`src/rtl/gray_pkg.sv`:
```
// Shared Gray-code helpers and direction constants for the Gray counter family.
// The functions operate on 32-bit values; narrower callers zero-extend their operands.
package gray_pkg;
  localparam int MAX_W = 32;
  localparam logic DIR_UP   = 1'b1;
  localparam logic DIR_DOWN = 1'b0;

  function automatic logic [MAX_W-1:0] bin2gray(input logic [MAX_W-1:0] b);
    return b ^ (b >> 1);
  endfunction

  // Zero-extended inputs decode correctly: leading zeros stay zero.
  function automatic logic [MAX_W-1:0] gray2bin(input logic [MAX_W-1:0] g);
    logic [MAX_W-1:0] b;
    b[MAX_W-1] = g[MAX_W-1];
    for (int i = MAX_W-2; i >= 0; i--) b[i] = b[i+1] ^ g[i];
    return b;
  endfunction
endpackage

```
`src/rtl/gray2bin_comb.sv`:
```
// Purely combinational Gray-to-binary decoder; also reusable for CDC pointer decode.
module gray2bin_comb #(
  parameter int WIDTH = 4
) (
  input  logic [WIDTH-1:0] gry,
  output logic [WIDTH-1:0] bin
);
  assign bin[WIDTH-1] = gry[WIDTH-1];
  for (genvar i = WIDTH-2; i >= 0; i--) begin : g_xor
    assign bin[i] = bin[i+1] ^ gry[i];
  end
endmodule

```
`src/rtl/gray_counter.sv`:
```
// Registered up/down counter with binary/Gray parallel load. Binary and Gray outputs are
// both flops, so the Gray value is glitch-free for CDC and position-tracking consumers.
module gray_counter
  import gray_pkg::*;
#(
  parameter int WIDTH = 4
) (
  input  logic             clk,
  input  logic             rst,
  input  logic             en,
  input  logic             up,
  input  logic             load,
  input  logic             load_gray,
  input  logic [WIDTH-1:0] load_val,
  output logic [WIDTH-1:0] bin_out,
  output logic [WIDTH-1:0] gry_out,
  output logic             wrap
);
  localparam logic [WIDTH-1:0] ONE = WIDTH'(1);

  logic [WIDTH-1:0] cnt, cnt_nxt, ld_dec;
  logic             wrap_nxt;

  gray2bin_comb #(.WIDTH(WIDTH)) u_dec (
    .gry (load_val),
    .bin (ld_dec)
  );

  always_comb begin
    cnt_nxt  = cnt;
    wrap_nxt = 1'b0;
    if (load) begin
      cnt_nxt = load_gray ? ld_dec : load_val;
    end else if (en) begin
      if (up == DIR_UP) begin
        cnt_nxt  = cnt + ONE;
        wrap_nxt = &cnt;
      end else begin
        cnt_nxt  = cnt - ONE;
        wrap_nxt = ~|cnt;
      end
    end
  end

  // Gray is encoded from the next-state value so it is registered alongside cnt.
  always_ff @(posedge clk) begin
    if (rst) begin
      cnt     <= '0;
      gry_out <= '0;
      wrap    <= 1'b0;
    end else begin
      cnt     <= cnt_nxt;
      gry_out <= cnt_nxt ^ (cnt_nxt >> 1);
      wrap    <= wrap_nxt;
    end
  end

  assign bin_out = cnt;
endmodule

```
`config.mk`:
```
export PLATFORM = asap7
export DESIGN_NAME = gray_counter
export DESIGN_NICKNAME = d
export VERILOG_FILES = /design/src/rtl/gray_pkg.sv /design/src/rtl/gray2bin_comb.sv /design/src/rtl/gray_counter.sv
export SDC_FILE = /design/constraint.sdc
export NUM_CORES = 1
export LEC_CHECK = 0
export BUFFER_PORTS_ARGS = -buffer_cell BUFx2_ASAP7_75t_R
export CORE_UTILIZATION = 35
export CORNER = TC
export DETAILED_ROUTE_END_ITERATION = 16
export SETUP_SLACK_MARGIN = 40.0
export SYNTH_ARGS = -nofsm -noshare
export SYNTH_HDL_FRONTEND = slang
export SYNTH_SLANG_ARGS = --single-unit
export TNS_END_PERCENT = 50
```
`constraint.sdc`:
```
# times in ps, capacitances in fF
create_clock -name clk -period 264 [get_ports clk]
set_clock_uncertainty 15 [all_clocks]
set_input_delay 52.8 -clock clk [delete_from_list [all_inputs] [get_ports clk]]
set_output_delay 52.8 -clock clk [all_outputs]
set_load 0.5 [all_outputs]
```
==> metrics, run 1 <==
violated checks=negative setup slack; mean routed wirelength per cell=1.069 um; maximum vdd ir drop=5542 uV; vias in the first global route=658; worst reg2reg path depth=8; Sequential cell area=2.333 um^2; hold path cells=2; Area Overhead vs Synth=47.65%; core area=21.81 um^2; Synth cell types=23; reg-to-reg startpoint=bin_out[1]; clock share of power=0.186; leakage power figure=9.861 nW; Slew Viols, Final=0; Async S/R FF share, synth=0; Reg power frac=0.364; CTS Buf Count=3; clock root buffer=BUFx2; CTS Buffer Depth=2; Final Instance Area=11.88 um^2; die area=between 40 and 50 um^2; Setup crit end kind=flip-flop; largest net degree at the start of global routing=8; Fillers=136; Crit. Startpoint=bin_out[1]; share of layout cells above drive strength 1=0.5876; Net Sw Power=roughly 35 uW; power density over cell area=10300 nW/um^2; Worst-Skew Late Latency=37 ps; Max-cap violations=0; CTS hold repair buffers=0; Seq/Total Area, Yosys=0.2899; internal power=87.60 uW; unrepaired setup endpoints after global routing=true; Switching Share=0.2842; Mapped Cells=64; crit path max fanout=3; first-pass GRT wire length=253 um; final setup margin=-29.88 ps; n_diodes=0; post-layout minimum cycle time=293.9 ps; IO buf count=18; Comb pwr share=0.450; status=finished, violations left; Worst Hold End=gry_out[3]; vias per cell=4.626; Initial DRT Pass Iterations=2; H-tree depth=1; final hold viol count=0; critical path class=reg -> reg; clock transition at the registers of the reported paths=15 ps; Main synth FF type=DFFHQNx1; #FFs+latches synth=8; Syn Nets=between 70 and 80; Die W=6.795 um; Remaining Overflow, GRT=0; GPL Wtd Cong=approximately 0.47; Placed Area=approximately 11 um^2; Starting Density=0.3690; Setup crit start kind=flip-flop; Post-DP HPWL=between 100 and 150 um; Die Ht=6.795 um; FMAX=3403 MHz; r2r endpoint=gry_out[2]; DRC viols=0; Total Nets Final=110; CTS tree=done; total clock sinks=8; register-to-register setup slack=-30 ps; Syn Area/Cell=0.1258 um^2; most common cell after layout, fill and taps aside=BUFx2; worst slew pin tran=around 60 ps; Vias=606; Initial DRC Count=4; DRT Wirelength=140 um; Post-DRT Antenna Nets=0; hold path start=rst; area taken by multi-input logic gates=5.001 um^2; Hold Path Class=in -> reg; yosys warns=1; pre-CTS WS=-41.69 ps; most frequent cells in the layout=BUFx2 (19), BUFx3 (11), INVx1 (9), DFFHQNx1 (8); Worst EP arrival=304 ps; IO Count=19; Post-Synthesis Cell Area=8.048 um^2; final setup vio count=3; WP data required=between 200 and 300 ps; Site Rows=17; period utilization=1.113; gr usage total=0.04320; relative slew slack=0.8130; final core utilization=0.5448
power groups by stage:
stage / logic, mW / clock network (mW) / registers (mW)
floorplan: 0.0340 / 0 / 0.0455
global placement: 0.0513 / 0 / 0.0456
detailed placement: 0.0515 / 0 / 0.0456
CTS: 0.0555 / 0.0232 / 0.0446
global route: 0.0577 / 0.0243 / 0.0447
finish: 0.0551 / 0.0228 / 0.0446
per-layer routing:
layer | GRT usage | wire length, um | vias to the layer above
M4 | 0.02288 | 14 | 9
M7 | 0 | 0 | -
M3 | 0.09891 | 69 | 32
M6 | 0 | 0 | 0
M2 | 0.07494 | 49 | 305
M5 | 0.01171 | 7 | 0
M1 | - | - | 260
cell usage after synthesis (2+ instances only):
master	number	area, um^2
AND4x1	2	0.2041
XOR2x2	3	0.4811
OAI21x1	2	0.2333
DFFHQNx1	8	2.333
AND2x2	5	0.4374
NOR2x1	3	0.2624
INVx2	4	0.2333
XNOR2x2	4	0.6415
NAND2x1	5	0.4374
OR4x1	2	0.2041
OA21x2	3	0.3062
INVx1	9	0.3937
XNOR2x1	2	0.3499
OR3x1	3	0.2624
worst max-delay path: stages (launching register included):
cell and delay (ps):
DFFHQNx1 58, INVx2 16, FAx1 20, XOR2x2 37
AND2x2 20, XNOR2x2 34, OA21x2 29, XOR2x2 35
AND2x4 18
cells by family after synthesis:
family                   Yosys count  synth area share
XOR/XNOR                          10            0.2047
flip-flops                         8            0.2899
adder cells (fa/ha/maj)            1           0.02536
AO/OA/AOI/OAI                      8            0.1196
buffers and inverters             14           0.08696
AND/OR/NAND/NOR                   23            0.2736
final cells by class:
type | count | share of cell area
Multi-Input combinational cell | 42 | 0.4209
Timing Repair Buffer | 31 | 0.2282
Sequential cell | 8 | 0.1963
Tap cell | 34 | 0.08344
Inverter | 13 | 0.05276
Clock buffer | 3 | 0.01840
how the worst max path moves through the flow:
stage	slack, ps	cells after the start	to
final	-30	8	gry_out[2]
after CTS	-30	8	gry_out[2]
after detailed placement	-42	9	gry_out[2]
after global routing	-34	8	gry_out[2]
after floorplan	-32	8	gry_out[2]
after global placement	-40	9	gry_out[2]
state kept, by name (all words and copies together) (netlist names):
name	count
gry_out	4
bin_out	3
wrap	1
stage by stage:
stage | hold slack (ps) | TNS (ps) | cells | power [mW]
4_1_cts | 18.70 | -54.87 | 131 | 0.1233
5_1_grt | 18.39 | -82.50 | 131 | 0.1267
6_report | 19.35 | -52.94 | 131 | 0.1224
3_3_place_gp | 60.03 | -114.0 | 126 | 0.09693
3_5_place_dp | 59.87 | -114.4 | 126 | 0.09714
2_1_floorplan | 35.03 | -45.93 | 64 | 0.07951
timing repair:
item,4_1_cts,5_1_grt
setup buffers,2,0
pin swaps,5,2
setup endpoints to repair,7,9
resized for setup,6,0
(Power assumes the default switching activity.)
==> run 2: changes to the inputs <==
--- a/config.mk
+++ b/config.mk
@@ -9,7 +9,6 @@
 export CORE_UTILIZATION = 35
 export CORNER = TC
 export DETAILED_ROUTE_END_ITERATION = 16
-export SETUP_SLACK_MARGIN = 40.0
 export SYNTH_ARGS = -nofsm -noshare
 export SYNTH_HDL_FRONTEND = slang
 export SYNTH_SLANG_ARGS = --single-unit
==> metrics, run 2 (synthesized netlist as in run 1, its figures left out) <==
Die W=between 6 and 7 um; maximum vdd ir drop=about 5500 uV; CTS Buffer Depth=2; CTS Buf Count=3; violated checks=negative setup slack; gr usage total=0.04219; peak-usage layer in the global routing report=M3; Initial DRT Pass Iterations=2; DRT Wirelength=139 um; IO Count=19; core area=between 20 and 25 um^2; status=finished, violations left; Post-DRT Antenna Nets=0; IO buf count=18; M4 Use GR=0.02383; power density over cell area=10310 nW/um^2; first-pass GRT wire length=247 um; relative slew slack=0.8130; final setup vio count=3; Total Nets Final=110; M2 usage=0.07321; Tot Pwr=120.4 uW; period utilization=1.114; die area=46.17 um^2; WP data required=275 ps; share of layout cells above drive strength 1=0.5876; largest register by flop count=gry_out; Final Instance Area=between 10 and 15 um^2; Placed Area=~11 um^2; Setup crit start kind=flip-flop; FMAX=3400 MHz; Area Overhead vs Synth=45.11%; Vias=600; Worst-Skew Late Latency=between 30 and 40 ps; crit path max fanout=3; Setup crit end kind=flip-flop; final hold viol count=0; leakage power figure=9.417 nW; Worst EP arrival=305 ps; clock transition at the registers of the reported paths=15 ps; Starting Density=0.3690; n_diodes=0; vias per cell=4.580; unrepaired setup endpoints after global routing=true; DRC viols=0; critical path class=reg -> reg; post-layout minimum cycle time=294.2 ps; Initial DRC Count=4; GPL Wtd Cong=~0.47; CTS hold repair buffers=0; Slew Viols, Final=0; final setup margin=-30.15 ps; CTS tree=done; Hold Path Class=in -> reg; H-tree depth=1; largest net degree at the start of global routing=8; most frequent cells in the layout=BUFx2 (21), BUFx3 (12), INVx1 (9), DFFHQNx1 (8); worst slew pin tran=59.84 ps; most common cell after layout, fill and taps aside=BUFx2; Max-cap violations=0; Die Ht=slightly below 7 um; Sum Neg Setup Slack=-53.33 ps; M3 Resource Use GR=0.09527; Post-DP HPWL=124.3 um; mean routed wirelength per cell=around 1.1 um; max reg flops=4; final core utilization=0.5354; vias in the first global route=653; total clock sinks=8; clock root buffer=BUFx2; Fillers=roughly 140; Remaining Overflow, GRT=0; Site Rows=17
-- run 2: metrics by stage --
stage                     instances  hold WS, ps  setup slack [ps]
after floorplan                  64        35.03            -31.57
after global placement          126        60.03            -40.50
after detailed placement        126        59.87            -41.69
after CTS                       131        18.70            -30.16
after global routing            131        18.39            -34.29
final                           131        19.35            -30.15
-- run 2: report_power, final --
part           leakage, nW  internal [mW]  switching [mW]
logic                 7.40         0.0320          0.0210
clock network        0.205         0.0116          0.0112
registers             1.81         0.0423         0.00224
total                 9.42         0.0859          0.0344
-- run 2: per-layer routing --
metal  routed length (um)  part of all wire
M5                      7             0.050
M2                     51              0.37
M3                     68              0.49
M6                      0                 0
M7                      0                 0
M4                     12             0.086
-- run 2: worst paths after layout --
path / depth (start not counted) / end / start / slack (ps)
max: 8 / gry_out[2] / bin_out[1] / -30
min: 2 / gry_out[3] / rst / 19
max reg2reg: 8 / gry_out[2] / bin_out[1] / -30
min reg2reg: 3 / wrap / gry_out[3] / 78
-- run 2: layout make-up --
class,instances,area [um^2],share of cell area
clock buffers,3,0.2187,0.01873
inverters,13,0.6269,0.05368
multi-input cells,42,5.001,0.4282
flip-flops and latches,8,2.333,0.1997
well taps,34,0.9914,0.08489
repair buffers,31,2.508,0.2147
-- run 2: worst max-delay path, stage by stage (launching register included) --
cell and delay, ps:
DFFHQNx1 58, INVx2 16, FAx1 20, XOR2x2 37, AND2x2 20, XNOR2x2 34, OA21x2 29, XOR2x2 35
AND2x4 18
-- run 2: repair_timing --
item / 4_1_cts / 5_1_grt
setup endpoints to repair: 4 / 6
gates resized for setup: 0 / 1
setup buffers: 2 / 0
pin swaps: 3 / 4
==> run 3: changes to the inputs <==
--- a/config.mk
+++ b/config.mk
@@ -9,6 +9,7 @@
 export CORE_UTILIZATION = 35
 export CORNER = TC
 export DETAILED_ROUTE_END_ITERATION = 16
+export PLACE_DENSITY = 0.66
 export SYNTH_ARGS = -nofsm -noshare
 export SYNTH_HDL_FRONTEND = slang
 export SYNTH_SLANG_ARGS = --single-unit
==> metrics, run 3 (synthesized netlist as in run 1, its figures left out) <==
status=finished, violations left; violated checks=negative setup slack; total clock sinks=8; internal power=87.64 uW; Crit. path cell count=8; hold path cells=2; relative slew slack=0.8714; FMAX=3401 MHz; first-pass GRT wire length=239 um; Starting Density=0.3690; CTS hold repair buffers=0; Initial DRC Count=3; CTS tree=done; most frequent cells in the layout=BUFx2 (21), BUFx3 (12), INVx1 (9), DFFHQNx1 (8); vias per cell=4.523; unrepaired setup endpoints after global routing=true; n_diodes=0; Placed Area=11.31 um^2; Reg power frac=0.363; Post-DP HPWL=122.6 um; period utilization=1.114; power density over cell area=10370 nW/um^2; IO Count=19; Die Ht=6.795 um; Final Instance Area=11.82 um^2; Hold Path Class=in -> reg; CTS Buf Count=3; clock share of power=0.187; final hold viol count=0; Worst-Skew Late Latency=37 ps; die area=46.17 um^2; GPL Wtd Cong=0.4769; Post-DRT Antenna Nets=0; leakage power figure=9.583 nW; max reg flops=4; post-layout minimum cycle time=294.0 ps; Sum Neg Setup Slack=-74.19 ps; share of layout cells above drive strength 1=0.5918; Setup crit end kind=flip-flop; Sequential cell area=2.333 um^2; final setup margin=-30.00 ps; WP data required=roughly 270 ps; final setup vio count=5; crit path max fanout=3; final core utilization=0.5421; CP max-delay cell=DFFHQNx1; H-tree depth=1; worst reg2reg path depth=8; clock transition at the registers of the reported paths=15 ps; core area=about 22 um^2; Hold Worst Slack=slightly above 20 ps; largest net degree at the start of global routing=7; DRC viols=0; Die W=6.795 um; Net Sw Power=34.94 uW; Worst EP arrival=305 ps; Vias=a little under 600; Setup crit start kind=flip-flop; Site Rows=17; Total Nets Final=about 110; worst path buffer plus inverter count=1; cell family with most CP delay=XOR/XNOR gates; area taken by multi-input logic gates=5.001 um^2; vias in the first global route=629; maximum vdd ir drop=around 4500 uV; clock root buffer=BUFx2; cell mode on critical path=XOR2x2; gr usage total=0.04104; Max-cap violations=0; worst slew pin tran=41.15 ps; critical path's largest stage delay=about 58 ps; Slew Viols, Final=0; Remaining Overflow, GRT=0; largest register by flop count=gry_out; DRT Wirelength=approximately 140 um; Comb pwr share=0.450; IO buf count=18; Area Overhead vs Synth=46.92%; Fillers=122; worst-path cell chain=INVx2 -> FAx1 -> XOR2x2 -> AND2x2 -> XNOR2x2 -> OA21x2 -> XOR2x2 -> AND2x4; Switching Share=0.2850; most common cell after layout, fill and taps aside=BUFx2; mean routed wirelength per cell=1.030 um; CTS Buffer Depth=2; critical path class=reg -> reg; Initial DRT Pass Iterations=2
run 3: cell type report:
type | instances | share of cell area
repair buffers | 32 | 0.2244
well taps | 34 | 0.08385
clock buffers | 3 | 0.01850
flip-flops and latches | 8 | 0.1973
multi-input cells | 42 | 0.4229
inverters | 13 | 0.05302
run 3: power groups by stage:
stage	Sequential, mW	Combinational [mW]	Clock [mW]
floorplan	0.0455	0.0340	0
global placement	0.0456	0.0517	0
detailed placement	0.0457	0.0520	0
CTS	0.0446	0.0528	0.0232
global route	0.0447	0.0576	0.0248
finish	0.0445	0.0551	0.0230
run 3: what timing repair did:
action / 4_1_cts / 5_1_grt
setup endpoints to repair: 5 / 5
gates resized for setup: 0 / 1
pin swaps: 0 / 2
hold endpoints to repair: 0 / 0
setup buffers: 1 / 1
run 3: layer usage:
metal | vias up | global-route usage | wire length, um
M1 | 261 | - | -
M2 | 299 | 0.07420 | 46
M3 | 30 | 0.08945 | 69
M4 | 7 | 0.01811 | 16
M5 | 0 | 0.01756 | 4
M6 | 0 | 0 | 0
M7 | - | 0 | 0
run 3: per-stage QoR:
stage | setup WS, ps | instances | power [mW]
finish | -30.00 | 132 | 0.1226
global route | -35.96 | 132 | 0.1271
floorplan | -31.57 | 64 | 0.07951
global placement | -40.40 | 127 | 0.09729
detailed placement | -42.38 | 127 | 0.09763
CTS | -30.63 | 131 | 0.1207
run 3: path summary, 6_finish.rpt:
path / from / to / slack (ps)
worst max-delay path: bin_out[1] / gry_out[2] / -30
worst min-delay path: rst / gry_out[3] / 20
worst max register to register: bin_out[1] / gry_out[2] / -30
worst min register to register: gry_out[3] / wrap / 77
run 3: worst reg2reg max path: cells and delay by family (launching register included):
kind	cells	stage delay, ps
adder cells (fa/ha/maj)	1	20
flip-flops	1	58
AO/OA/AOI/OAI	1	29
AND/OR/NAND/NOR	2	38
buffers and inverters	1	17
XOR/XNOR	3	107
